$ cat config.mk
export PLATFORM = asap7
export DESIGN_NAME = multicycle_sequencer
export DESIGN_NICKNAME = d
export VERILOG_FILES = /design/src/rtl/riscv_pkg.sv /design/src/rtl/seq_timeout_timer.sv /design/src/rtl/multicycle_sequencer.sv
export SDC_FILE = /design/constraint.sdc
export NUM_CORES = 1
export LEC_CHECK = 0
export ABC_AREA = 0
export BUFFER_PORTS_ARGS = -buffer_cell BUFx2_ASAP7_75t_R
export CAP_MARGIN = 40
export CORE_MARGIN = 1
export CORE_UTILIZATION = 45
export CORNER = BC
export DETAILED_ROUTE_END_ITERATION = 10
export PLACE_DENSITY_LB_ADDON = 0.05
export SYNTH_ARGS = -nofsm -noshare
export SYNTH_HDL_FRONTEND = slang
export SYNTH_HIERARCHICAL = 1
export SYNTH_MINIMUM_KEEP_SIZE = 0
export SYNTH_SLANG_ARGS = --single-unit
$ cat constraint.sdc
# times in ps, capacitances in fF
create_clock -name clk -period 690 [get_ports clk]
set_input_delay 69 -clock clk [delete_from_list [all_inputs] [get_ports clk]]
set_output_delay 69 -clock clk [all_outputs]
set_load 3 [all_outputs]
$ cat src/rtl/riscv_pkg.sv
// Shared types and constants for the multi-cycle RV32 sequencer:
// FSM state encoding, trap-cause codes and the wait-counter width.
package riscv_pkg;

   localparam int unsigned TIMEOUT_W = 8;

   typedef enum logic [2:0] {
      FETCH   = 3'd0,
      DECODE  = 3'd1,
      EXECUTE = 3'd2,
      MEM     = 3'd3,
      WB      = 3'd4,
      TRAP    = 3'd5
   } seq_state_t;

   localparam logic [1:0] CAUSE_NONE     = 2'b00;
   localparam logic [1:0] CAUSE_ILLEGAL  = 2'b01;
   localparam logic [1:0] CAUSE_IMEM_TO  = 2'b10;
   localparam logic [1:0] CAUSE_DMEM_TO  = 2'b11;

   // States in which a memory request is outstanding and the timeout runs.
   function automatic logic is_wait_state(input seq_state_t s);
      return (s == FETCH) || (s == MEM);
   endfunction

endpackage

$ cat src/rtl/seq_timeout_timer.sv
// Wait counter for memory handshakes: cleared by clr_i, counts while en_i,
// flags expired_o in the last permitted wait cycle (count == TIMEOUT_CYCLES-1).
module seq_timeout_timer
   import riscv_pkg::*;
#(
   parameter int unsigned TIMEOUT_CYCLES = 16
) (
   input  logic clk,
   input  logic rst_n,
   input  logic clr_i,
   input  logic en_i,
   output logic expired_o
);

   localparam logic [TIMEOUT_W-1:0] LAST_CNT = TIMEOUT_W'(TIMEOUT_CYCLES - 1);

   logic [TIMEOUT_W-1:0] cnt_q;
   logic [TIMEOUT_W-1:0] cnt_d;

   // Next count: clear wins over increment.
   always_comb begin
      cnt_d = cnt_q;
      if (clr_i) begin
         cnt_d = {TIMEOUT_W{1'b0}};
      end else if (en_i) begin
         cnt_d = cnt_q + {{(TIMEOUT_W-1){1'b0}}, 1'b1};
      end else begin
         cnt_d = cnt_q;
      end
   end

   // Counter register.
   always_ff @(posedge clk or negedge rst_n) begin
      if (!rst_n) begin
         cnt_q <= {TIMEOUT_W{1'b0}};
      end else begin
         cnt_q <= cnt_d;
      end
   end

   assign expired_o = (cnt_q == LAST_CNT);

endmodule

$ cat src/rtl/multicycle_sequencer.sv
// Multi-cycle RV32 control sequencer (FETCH/DECODE/EXECUTE/MEM/WB/TRAP).
// Define SEQ_PERF_CNT_EN to build the retired-instruction counter on instret.
module multicycle_sequencer
   import riscv_pkg::*;
#(
   parameter int unsigned TIMEOUT_CYCLES = 16,
   parameter logic        RESET_PC_SEL   = 1'b0
) (
   input  logic        clk,
   input  logic        rst_n,
   output logic        imem_req,
   input  logic        imem_ack,
   output logic        ir_we,
   input  logic        dec_illegal,
   input  logic        dec_mem_rd,
   input  logic        dec_mem_wr,
   input  logic        dec_wb,
   input  logic        dec_branch,
   input  logic        br_taken,
   output logic        alu_en,
   output logic        dmem_req,
   output logic        dmem_we,
   input  logic        dmem_ack,
   output logic        rf_we,
   output logic        pc_we,
   output logic        pc_sel,
   output logic        trap,
   output logic [1:0]  trap_cause,
   input  logic        trap_clr,
   output logic [2:0]  state_o,
   output logic [31:0] instret
);

   seq_state_t state_q, state_d;
   logic [1:0] cause_q, cause_d;

   logic waiting_s, ack_s, expired_s, retire_s;
   logic imem_req_s, ir_we_s, alu_en_s, dmem_req_s, dmem_we_s;
   logic rf_we_s, pc_we_s, pc_sel_s;

   // Handshake qualification: only the ack belonging to the current request counts.
   always_comb begin
      waiting_s = is_wait_state(state_q);
      if (state_q == FETCH) begin
         ack_s = imem_ack;
      end else if (state_q == MEM) begin
         ack_s = dmem_ack;
      end else begin
         ack_s = 1'b0;
      end
   end

   seq_timeout_timer #(
      .TIMEOUT_CYCLES (TIMEOUT_CYCLES)
   ) u_timer (
      .clk       (clk),
      .rst_n     (rst_n),
      .clr_i     (!waiting_s || ack_s),
      .en_i      (waiting_s && !ack_s),
      .expired_o (expired_s)
   );

   // Next-state and strobe decode; an ack in the expiring cycle beats the timeout.
   always_comb begin
      state_d    = state_q;
      cause_d    = cause_q;
      imem_req_s = 1'b0;
      ir_we_s    = 1'b0;
      alu_en_s   = 1'b0;
      dmem_req_s = 1'b0;
      dmem_we_s  = 1'b0;
      rf_we_s    = 1'b0;
      pc_we_s    = 1'b0;
      pc_sel_s   = RESET_PC_SEL;
      retire_s   = 1'b0;
      case (state_q)
         FETCH: begin
            imem_req_s = 1'b1;
            if (imem_ack) begin
               ir_we_s = 1'b1;
               state_d = DECODE;
            end else if (expired_s) begin
               state_d = TRAP;
               cause_d = CAUSE_IMEM_TO;
            end else begin
               state_d = FETCH;
            end
         end
         DECODE: begin
            if (dec_illegal) begin
               state_d = TRAP;
               cause_d = CAUSE_ILLEGAL;
            end else begin
               state_d = EXECUTE;
            end
         end
         EXECUTE: begin
            alu_en_s = 1'b1;
            if (dec_mem_rd || dec_mem_wr) begin
               state_d = MEM;
            end else begin
               state_d = WB;
            end
         end
         MEM: begin
            dmem_req_s = 1'b1;
            dmem_we_s  = dec_mem_wr;
            if (dmem_ack) begin
               if (dec_mem_wr) begin
                  pc_we_s  = 1'b1;
                  pc_sel_s = 1'b0;
                  retire_s = 1'b1;
                  state_d  = FETCH;
               end else begin
                  state_d  = WB;
               end
            end else if (expired_s) begin
               state_d = TRAP;
               cause_d = CAUSE_DMEM_TO;
            end else begin
               state_d = MEM;
            end
         end
         WB: begin
            rf_we_s  = dec_wb;
            pc_we_s  = 1'b1;
            pc_sel_s = dec_branch & br_taken;
            retire_s = 1'b1;
            state_d  = FETCH;
         end
         TRAP: begin
            if (trap_clr) begin
               state_d = FETCH;
               cause_d = CAUSE_NONE;
            end else begin
               state_d = TRAP;
            end
         end
         default: begin
            state_d = FETCH;
            cause_d = CAUSE_NONE;
         end
      endcase
   end

   // State and trap-cause registers.
   always_ff @(posedge clk or negedge rst_n) begin
      if (!rst_n) begin
         state_q <= FETCH;
         cause_q <= CAUSE_NONE;
      end else begin
         state_q <= state_d;
         cause_q <= cause_d;
      end
   end

   // Strobes are gated by rst_n so an in-flight access is dropped the instant reset asserts.
   assign imem_req   = imem_req_s & rst_n;
   assign ir_we      = ir_we_s    & rst_n;
   assign alu_en     = alu_en_s   & rst_n;
   assign dmem_req   = dmem_req_s & rst_n;
   assign dmem_we    = dmem_we_s  & rst_n;
   assign rf_we      = rf_we_s    & rst_n;
   assign pc_we      = pc_we_s    & rst_n;
   assign pc_sel     = rst_n ? pc_sel_s : RESET_PC_SEL;
   assign trap       = (state_q == TRAP);
   assign trap_cause = cause_q;
   assign state_o    = state_q;

`ifdef SEQ_PERF_CNT_EN
   logic [31:0] instret_q, instret_d;

   // Retire counter; wraps naturally at 2^32.
   always_comb begin
      if (retire_s) begin
         instret_d = instret_q + 32'd1;
      end else begin
         instret_d = instret_q;
      end
   end

   // Retire counter register.
   always_ff @(posedge clk or negedge rst_n) begin
      if (!rst_n) begin
         instret_q <= 32'd0;
      end else begin
         instret_q <= instret_d;
      end
   end

   assign instret = instret_q;
`else
   logic unused_retire_s;
   assign unused_retire_s = retire_s;
   assign instret         = 32'h0;
`endif

endmodule

# Word-level counts from Yosys, hierarchy flattened
# Index checks and enable logic that the tools add are counted.
[word_totals]
register_bits = 13
input_bits = 11
output_inout_bits = 46
elab_cells = 67
[classes]
addsub = 1
n_eq_ne = 12
n_mux = 32
bitwise_logic = 9
n_reduce_logical = 10
[ops]
columns = ["op", "count"]
rows = [
  ["2-to-1 mux 3 bit", 8],
  ["2-to-1 mux 8 bit", 2],
  ["case mux 3 bit (5 select lines)", 1],
  ["2-to-1 mux 1 bit", 13],
  ["2-to-1 mux 2 bit", 6],
  ["inequality test 2 bit (second input constant)", 5],
  ["case mux 2 bit (5 select lines)", 1],
  ["adder 8 x 1 -> 8 bit (second input constant)", 1],
  ["AND 1 bit", 8],
  ["== test 8 x 4 -> 1 bit (second input constant)", 1],
  ["AND reduction 7 bit", 1],
  ["== test 3 x 2 -> 1 bit (second input constant)", 2],
  ["== test 3 bit (second input constant)", 2],
  ["== test 3 x 1 -> 1 bit (second input constant)", 1],
  ["logical NOT 3 bit", 1],
  ["logical OR 1 bit", 3],
  ["logical NOT 1 bit", 2],
  ["inequality test 2 x 1 -> 1 bit (second input constant)", 1],
  ["case mux 1 bit (2 select lines)", 1],
  ["nonzero test 2 bit", 1],
  ["OR reduction 2 bit", 1],
  ["logical AND 1 bit", 1],
  ["inverter 1 bit", 1],
]

# Depth between registers and ports, before layout
# Gate-level depths: netlist (run 1).
[depth]
depth_word = 7
mapped_depth = 9
ltp_nobuf = 8

# Hierarchy
# Netlist (run 1), hierarchy kept.
[by_module_without_submodules]
columns = ["module", "n_inst", "cells_per_inst", "area_each_um2"]
rows = [
  ["multicycle_sequencer", 1, 98, 9.754],
  ["seq_timeout_timer", 1, 37, 5.730],
]

# Least setup slack after synthesis (run 1)
# Ideal clock, no wire load.
[synth_timing]
path_type = "reg-to-reg"
start = "reg u_timer.cnt_q[0]"
end = "reg cause_q[1], in the netlist trap_cause[1]"
arrival_time_ps = 224.2
slack_ps = 450.5
path_stages_with_launch = 9
path_buffers = 0
synth_period_minus_slack_ps = 239.5
cell_sequence = "DFFASRHQNx1 -> OR4x2 -> INVx1 -> AND5x1 -> INVx1 -> OA211x2 -> AO21x1 -> OR4x1 -> AOI211x1"
[synth_via]
elab_chain_len = 3
[synth_rtl]
columns = ["element", "line", "source"]
rows = [
  ["start, declared", "seq_timeout_timer.sv:17", "logic [TIMEOUT_W-1:0] cnt_q;"],
  ["start signal, assigned", "seq_timeout_timer.sv:35", "cnt_q <= {TIMEOUT_W{1'b0}};"],
  ["start signal, assigned", "seq_timeout_timer.sv:37", "cnt_q <= cnt_d;"],
  ["== test 8 x 4 -> 1 bit *", "seq_timeout_timer.sv:41", "assign expired_o = (cnt_q == LAST_CNT);"],
  ["via expired_s", "multicycle_sequencer.sv:37", "logic waiting_s, ack_s, expired_s, retire_s;"],
  ["inequality test 2 bit (no line)", "n/a", ""],
  ["AND reduction 7 bit (no line) *", "n/a", ""],
  ["end signal, assigned", "multicycle_sequencer.sv:153", "cause_q <= cause_d;"],
  ["end, declared", "multicycle_sequencer.sv:35", "logic [1:0] cause_q, cause_d;"],
]
# Mark *: on every way through the listed nets, which the timed path passes. The rest lies on a longest branch.
# A chain may end at the register's enable or synchronous reset.

# Worst setup path in the final report (run 1)
[layout_timing]
start = "reg state_q[0], in the netlist state_o[0]"
end = "out pc_we"
[layout_via]
elab_chain_len = 3
[layout_rtl]
columns = ["element", "line", "source"]
rows = [
  ["start, declared", "multicycle_sequencer.sv:34", "seq_state_t state_q, state_d;"],
  ["start signal, assigned", "multicycle_sequencer.sv:152", "state_q <= state_d;"],
  ["== test 3 bit or == test 3 x 2 -> 1 bit (tied branches)", "multicycle_sequencer.sv:76", "case (state_q)"],
  ["case mux 1 bit (2 select lines) *", "n/a", ""],
  ["AND 1 bit *", "multicycle_sequencer.sv:164", "assign pc_we = pc_we_s & rst_n;"],
  ["end, declared", "multicycle_sequencer.sv:25", "output logic pc_we,"],
]
# Every way passes the cells marked *; elsewhere a longest branch is shown, timed or not.

==> results of run 1 <==
-- kinds of logic after synthesis --
family | after synthesis | synth area share [%]
and+or+nand+nor | 53 | 32.02
DFF | 13 | 31.83
buffers and inverters | 48 | 21.66
xor gates and xnor gates | 2 | 2.072
AOI/OAI and AO/OA | 16 | 11.58
other | 3 | 0.8475
-- power breakdown --
group	internal, mW	total (mW)	switching, mW
logic	0.0361	0.0824	0.0462
registers	0.0291	0.0417	0.0126
clock network	0.00771	0.0170	0.00925
-- layout make-up --
type	instances	area share [%]
Sequential cell	13	27.61
Timing Repair Buffer	24	9.804
Tap cell	42	6.863
Tie cell	45	11.03
Clock buffer	4	1.634
Multi-Input combinational cell	71	39.62
Inverter	13	3.431
-- worst max-delay path, stage by stage (launching register included) --
cell         delay, ps
DFFASRHQNx1         67
INVx2               26
AND3x1              26
AND3x2              22
AO21x1              14
BUFx2               16
-- cells in the final DEF, fill, tap and decap left out, drive strengths merged, types with 3 or more instances in the layout --
cell | netlist | layout
OR4 | 4 | 4
NAND2 | 7 | 7
AND2 | 10 | 10
OR2 | 3 | 3
OR3 | 4 | 4
NOR2 | 5 | 5
INV | 13 | 13
AND3 | 15 | 15
OA211 | 4 | 4
TIELO | 1 | 32
AO21 | 4 | 4
OAI21 | 3 | 3
TIEHI | 2 | 13
DFFASRHQN | 13 | 13
BUF | 35 | 28
-- through the flow --
| stage | instances | worst slack [ps] | hold WS, ps | util (%) | power (mW) |
|---|---|---|---|---|---|
| final | 212 | 417.5 | 43.31 | 53.97 | 0.1410 |
| after global routing | 212 | 409.3 | 42.39 | 53.97 | 0.1472 |
| after CTS | 212 | 416.3 | 42.58 | 53.97 | 0.1420 |
| after detailed placement | 208 | 441.5 | 45.23 | 53.09 | 0.1250 |
| after global placement | 208 | 444.9 | 43.76 | 53.09 | 0.1247 |
| after floorplan | 177 | 450.5 | 41.83 | - | 0.1181 |
-- routing by layer --
layer	global-route usage, %	vias up	part of all wire [%]
M4	2.222	36	11
M1	-	440	-
M2	11.31	575	35
M6	0	0	0
M7	0	-	0
M3	11.12	83	44
M5	4.035	0	8.9
-- registers in the layout (all words and copies together) (netlist names) --
signal	cells
trap_cause	2
state_o	3
u_timer/cnt_q	8
-- final timing paths --
check                                          endpoint  slack [ps]  cells after the start
max                                               pc_we         417                      5
min                           trap_cause[1]$_DFFE_PN0P_          43                      1
max reg2reg                   trap_cause[1]$_DFFE_PN0P_         439                      8
min reg2reg                   trap_cause[1]$_DFFE_PN0P_          44                      1
max in group asynchronous  u_timer/cnt_q[7]$_DFFE_PN0P_         635                      1
min in group clk              trap_cause[1]$_DFFE_PN0P_          44                      1
==> out/qor.yml, run 1 <==
critical_path:
  path_class: "reg2out"
  cp_max_fo: 10
  r2r-start: "u_timer/cnt_q[0]$_DFFE_PN0P_"
  end_kind: "output pin"
  crit_required_ps: 621
  startpoint_type: "flop"
  crit_path_start: "state_o[0]$_DFF_PN0_"
  arrival_ps: 204
sta:
  fin_skew_ps: 1.937
  setup_tns_ps: 0
  hold_violations: 0
  max_freq_ghz: 3.669
  period_share_pct: 39.50
  slew_headroom_pct: 77.77
  fin_crit_ps: 272.5
  rsz0062_at_grt: "no"
  setup_viol: 0
  tightest_slew_ps: 71.14
  slew_violations: 0
place:
  post_dp_cell_area_um2: 17.55
  port_buffers: 24
  place_congestion: 0.4805
  hpwlAfterDp_um: 238.5
power:
  vdd_drop_max_uv: 4283
  cellPowerDensity_mw_per_mm2: 7899
  power.leakage_nw: 8.193
floorplan:
  initial_core_util_pct: 46.83
  coreArea_um2: 33.07
  ios: 57
  dieArea_um2: 61.86
  dieHeight_um: 7.865
  die_w_um: 7.865
  num_rows: 21
run:
  maxCapViolCount: 0
layout:
  drive_gt1_share_pct: 32.94
  antenna_cells: 0
  finalNetCount: 182
  multiInputGateArea_um2: 7.071
  n_fill_cell: 202
  syn2layout_area_growth_pct: 15.25
  seq_area_um2: 4.928
  postLayoutCellArea_um2: 17.85
detailed_routing:
  postRouteAntennaNets: 0
  vias: 1134
  dr_wl_m3_um: 130
  drt_iter0_drc: 9
  wl_m2_um: 103
  dr.pass1.iters: 2
  drc: 0
  wl_m4_um: 33
  via_per_inst: 5.349
  wl_per_cell_um: 1.382
  drt_wl_total_um: 293
clock_tree:
  clk_path_buf_depth: 2
  clock-sinks: 13
  cts-root-buf: "BUFx2"
  ctsHoldBuffers: 0
  tritoncts: "built"
  cts_resized: 0
  clkTransAtPathRegs_ps: 18
  cts_buffers: 3
  h-tree-depth: 1
  cts_setup_buffers: 0
  clk_latency_ps: 31
synthesis:
  synth_top_flop_cell: "DFFASRHQNx1"
  netlist_instances: 135
  yosysSeqAreaShare_pct: 31.83
  async_flop_share_pct: 100.0
  synth_top_area_share_pct: 31.83
  syn_area_um2: 15.48
  ys_types: 29
  ys_seq_elements: 13
  yosysTopAreaCell: "DFFASRHQNx1"
  synth_common_cells: "32 x BUFx2, 14 x AND3x1, 13 x DFFASRHQNx1, 10 x AND2x2, 10 x INVx1"
  synth.area.top_cells: "DFFASRHQNx1 32%, BUFx2 15%, AND3x1 7.9%, AND2x2 5.6%, NAND2x1 4.0%"
  synthMostInstantiatedCell: "BUFx2"
  yosys_warnings: 33
  synth.avg_cell_area_um2: 0.1147
grt:
  grt_pass1_vias: 1054
  grt_pass1_wl_um: 453
  grt_max_degree: 20
  grtUsageTotal_pct: 5.776
  grt_overflow: 0
worst_hold_path:
  min_path_type: "in2async"
outcome:
  status: "complete, no violations"
Power figures use the tool's default switching activity.
==> run 2, diff against run 1 <==
- clock period: 690 -> 280 ps (I/O delays scaled with it)
==> run 2 against run 1 <==
First-iteration DRC count decreased by 22%; clock power rose by 150%; sequential cell count unchanged; setup slack worse by 390 ps; largest cell class unchanged; global-route usage about the same; count of clock-buffer cells in the layout unchanged.
==> out/qor.yml, run 2 (same netlist as run 1, synthesis figures left out) <==
sta:
  slew_violations: 0
  hold_violations: 0
  fin_ws_ps: 28.47
  fin_skew_ps: 2.201
  period_share_pct: 89.83
  holdWs_ps: 0.3268
  fin_crit_ps: 251.5
  tightest_slew_ps: 68.70
  rsz0062_at_grt: "no"
  max_freq_ghz: 3.976
  setup_tns_ps: 0
  slew_headroom_pct: 78.53
  setup_viol: 0
critical_path:
  cp_slowest_cell: "DFFASRHQNx1"
  crit_top_cell: "INVx1"
  crit_path_start: "u_timer/cnt_q[0]$_DFFE_PN0P_"
  slowest_delay_ps: 54
  critPathTopFamily: "simple AND/OR/NAND/NOR gates"
  end_kind: "flop"
  r2r-start: "u_timer/cnt_q[0]$_DFFE_PN0P_"
  crit_cells: 8
  startpoint_type: "flop"
  crit_required_ps: 299
  cp_max_fo: 6
  path_class: "reg2reg"
  path_cells: "OR4x2 > INVx1 > AND5x1 > INVx1 > OA211x2 > AO21x1 > OR4x1 > AOI211x1"
  cp_num_buf_inv: 2
  arrival_ps: 270
  r2r_cells: 8
clock_tree:
  clk_latency_ps: 31
  clock-sinks: 13
  clk_path_buf_depth: 2
  tritoncts: "built"
  cts-root-buf: "BUFx2"
  cts_setup_buffers: 0
  cts_buffers: 3
  h-tree-depth: 1
  clkTransAtPathRegs_ps: 17
  ctsHoldBuffers: 0
  cts_resized: 0
floorplan:
  dieHeight_um: 7.865
  dieArea_um2: 61.86
  initial_core_util_pct: 46.83
  die_w_um: 7.865
  coreArea_um2: 33.07
  ios: 57
  num_rows: 21
layout:
  finalNetCount: 183
  antenna_cells: 0
  postLayoutCellArea_um2: 17.93
  fin_util_pct: 54.23
  largest_register: "u_timer/cnt_q"
  mostFrequentLayoutCell: "TIELOx1"
  mostFrequentLayoutCells: "32 x TIELOx1, 28 x BUFx2, 14 x AND3x1"
  syn2layout_area_growth_pct: 15.82
  largest_register_ffs: 8
  drive_gt1_share_pct: 33.33
grt:
  grt_pass1_wl_um: 460
  grt_max_degree: 20
  grt_pass1_vias: 1136
  grtUsageTotal_pct: 5.825
  grt_overflow: 0
place:
  post_dp_cell_area_um2: 17.64
  port_buffers: 24
  hpwlAfterDp_um: 244.3
  pre_cts_ws_ps: 30.45
  place_congestion: 0.4795
detailed_routing:
  drt_iter0_drc: 7
  postRouteAntennaNets: 0
  wl_per_cell_um: 1.390
  via_per_inst: 5.469
  drc: 0
  dr.pass1.iters: 2
  drt_wl_total_um: 296
  vias: 1165
run:
  maxCapViolCount: 0
power:
  vdd_drop_max_uv: 10680
  cellPowerDensity_mw_per_mm2: 19590
  power.leakage_nw: 8.293
outcome:
  status: "complete, no violations"
worst_hold_path:
  min_path_type: "in2async"
[run 2: cell types whose count changed in the layout (fill, tap and decap cells not counted)]
| cell | before | now |
|---|---|---|
| BUFx3 | 0 | 1 |
[run 2: area by class of cell]
type                       count  area, um^2
clock buffer                   4      0.2916
inverter                      13      0.6124
multi-input combinational     71       7.071
fill                         205       15.13
sequential                    13       4.928
timing repair buffer          25       1.837
tap                           42       1.225
tie                           45       1.968
[run 2: worst paths after layout]
kind | end | slack, ps
hold / removal | trap_cause[0]$_DFFE_PN0P_ | 0.3
setup / recovery | trap_cause[1]$_DFFE_PN0P_ | 28
min in group clk | trap_cause[1]$_DFFE_PN0P_ | 28
hold reg to reg | trap_cause[1]$_DFFE_PN0P_ | 44
setup reg to reg | trap_cause[1]$_DFFE_PN0P_ | 28
max in group asynchronous | u_timer/cnt_q[1]$_DFFE_PN0P_ | 264
[run 2: power breakdown]
| part | total [mW] | switching [mW] | internal (mW) | leakage (nW) |
|---|---|---|---|---|
| clock network | 0.0423 | 0.0233 | 0.0190 | 0.174 |
| logic | 0.210 | 0.119 | 0.0913 | 6.76 |
| registers | 0.0990 | 0.0274 | 0.0716 | 1.36 |
| total | 0.351 | 0.169 | 0.182 | 8.29 |
[run 2: per-stage QoR]
step	std cells	power, mW
floorplan	177	0.2910
global placement	209	0.3101
detailed placement	209	0.3110
CTS	213	0.3535
global route	213	0.3656
finish	213	0.3513
[run 2: metal layers]
| layer | vias up | GRT usage (%) | wire, um | part of all wire, % |
|---|---|---|---|---|
| M7 | - | 0 | 0 | 0 |
| M6 | 0 | 0 | 0 | 0 |
| M5 | 0 | 4.251 | 31 | 10 |
| M4 | 37 | 2.361 | 36 | 12 |
| M3 | 90 | 11.60 | 132 | 45 |
| M2 | 596 | 10.68 | 96 | 32 |
| M1 | 442 | - | - | - |
[run 2: worst register-to-register path, delay by kind of cell, from the launching register on]
kind,cells,stage delay (ps)
AO/OA/AOI/OAI,3,54
flip-flops,1,54
buffers and inverters,2,20
AND/OR/NAND/NOR,3,111
==> run 3, diff against run 2 <==
- GPL_TIMING_DRIVEN: not set -> 0
==> run 3 against run 2 <==
Sequential share of layout area shrank 3.5 points; combinational power rose by 20%; critical path depth stayed put; routed wire length rose by 2.0%; die area is the same; core utilization is 8.0 points higher; count of clock-buffer cells in the layout did not move; clock power shrank 1%; critical path type unchanged; sequential cell count stayed put.
==> out/qor.yml, run 3 (same netlist as run 1, synthesis figures left out) <==
clock_tree:
  cts_buffers: 3
  cts-root-buf: "BUFx2"
  h-tree-depth: 1
  clkTransAtPathRegs_ps: 17
  clk_latency_ps: 30
  tritoncts: "built"
  cts_setup_buffers: 0
  clk_path_buf_depth: 2
  ctsHoldBuffers: 0
  cts_resized: 0
  clock-sinks: 13
layout:
  finalNetCount: 217
  largest_register: "u_timer/cnt_q"
  largest_register_ffs: 8
  fin_util_pct: 62.26
  antenna_cells: 0
  multiInputGateArea_um2: 7.071
  drive_gt1_share_pct: 44.39
  n_fill_cell: 209
  syn2layout_area_growth_pct: 32.96
  mostFrequentLayoutCell: "BUFx2"
  fin_cells: 247
  seq_area_um2: 4.928
  mostFrequentLayoutCells: "60 x BUFx2, 32 x TIELOx1, 14 x AND3x1"
sta:
  setup_tns_ps: 0
  slew_headroom_pct: 81.90
  fin_crit_ps: 252.8
  slew_violations: 0
  hold_violations: 0
  period_share_pct: 90.28
  setup_viol: 0
  tightest_slew_ps: 57.94
  rsz0062_at_grt: "no"
  max_freq_ghz: 3.956
  fin_skew_ps: 1.919
detailed_routing:
  dr.pass1.iters: 2
  vias: 1271
  postRouteAntennaNets: 0
  wl_m2_um: 104
  dr_wl_m3_um: 133
  via_per_inst: 5.146
  drt_iter0_drc: 9
  drt_wl_total_um: 302
  drc: 0
  wl_per_cell_um: 1.223
  wl_m4_um: 35
  highest_layer: "M5"
place:
  place_congestion: 0.4837
  hpwlAfterDp_um: 251.9
  dp_cells: 243
  port_buffers: 24
critical_path:
  rr_endpoint: "trap_cause[1]$_DFFE_PN0P_"
  crit_required_ps: 298
  cp_max_fo: 6
  r2r-start: "u_timer/cnt_q[0]$_DFFE_PN0P_"
  end_kind: "flop"
  path_class: "reg2reg"
  startpoint_type: "flop"
  arrival_ps: 271
  reg2reg_slack_ps: 27
  r2r_cells: 8
run:
  maxCapViolCount: 0
grt:
  grt_pass1_vias: 1183
  grt_max_degree: 20
  grt_overflow: 0
  grtUsageTotal_pct: 6.189
  grt_pass1_wl_um: 490
power:
  cellPowerDensity_mw_per_mm2: 18200
  vdd_drop_max_uv: 10980
  power.leakage_nw: 10.91
floorplan:
  dieHeight_um: 7.865
  dieArea_um2: 61.86
  num_rows: 21
  coreArea_um2: 33.07
  die_w_um: 7.865
  ios: 57
  initial_core_util_pct: 46.83
worst_hold_path:
  min_path_type: "in2async"
outcome:
  status: "complete, no violations"
## run 3: changes by cell type in the layout (fill, tap and decap cells not counted)
cell    previous run  this run
BUFx2             28        60
BUFx3              1         0
BUFx4f             0         1
BUFx6f             0         2
## run 3: how the worst max path moves through the flow
stage,start,endpoint,slack (ps),depth (start not counted)
floorplan,u_timer/cnt_q[0]$_DFFE_PN0P_,trap_cause[1]$_DFFE_PN0P_,41,8
global placement,u_timer/cnt_q[0]$_DFFE_PN0P_,trap_cause[1]$_DFFE_PN0P_,31,8
detailed placement,u_timer/cnt_q[0]$_DFFE_PN0P_,trap_cause[1]$_DFFE_PN0P_,30,8
CTS,u_timer/cnt_q[0]$_DFFE_PN0P_,trap_cause[1]$_DFFE_PN0P_,28,8
global route,u_timer/cnt_q[0]$_DFFE_PN0P_,trap_cause[1]$_DFFE_PN0P_,21,8
finish,u_timer/cnt_q[0]$_DFFE_PN0P_,trap_cause[1]$_DFFE_PN0P_,27,8
## run 3: power breakdown
group	internal (mW)	total, mW	switching, mW	leakage, nW
registers	0.0715	0.0815	0.00996	1.36
clock network	0.0190	0.0417	0.0227	0.174
logic	0.111	0.252	0.141	9.37
total	0.201	0.375	0.173	10.9
## run 3: routing by layer
metal,global-route usage (%),vias to the layer above
M1,-,510
M2,12.32,636
M3,12.02,89
M6,0,0
M4,2.431,36
M7,0,-
M5,3.890,0
## run 3: area by class of cell
cell class                 instances  share of cell area [%]
multi-input combinational         71                   34.35
sequential                        13                   23.94
buffer                            35                   13.31
tie                               45                   9.561
timing repair buffer              24                   8.499
tap                               42                   5.949
inverter                          13                   2.974
clock buffer                       4                   1.416
## run 3: through the flow
stage / cell area, um^2 / setup WS [ps] / power, mW / hold WS (ps)
after floorplan: 17.32 / 40.52 / 0.2910 / 11.10
after global placement: 20.30 / 30.89 / 0.3339 / 35.44
after detailed placement: 20.30 / 30.35 / 0.3349 / 35.03
after CTS: 20.59 / 27.63 / 0.3770 / 1.724
after global routing: 20.59 / 20.78 / 0.3907 / 1.107
final: 20.59 / 27.23 / 0.3747 / 2.539
## run 3: worst max-delay path, stage by stage (launching register included)
cell and delay (ps):
DFFASRHQNx1 54, OR4x2 43, INVx1 9, AND5x1 37, INVx1 11, OA211x2 23, AO21x1 20, OR4x1 31
AOI211x1 12
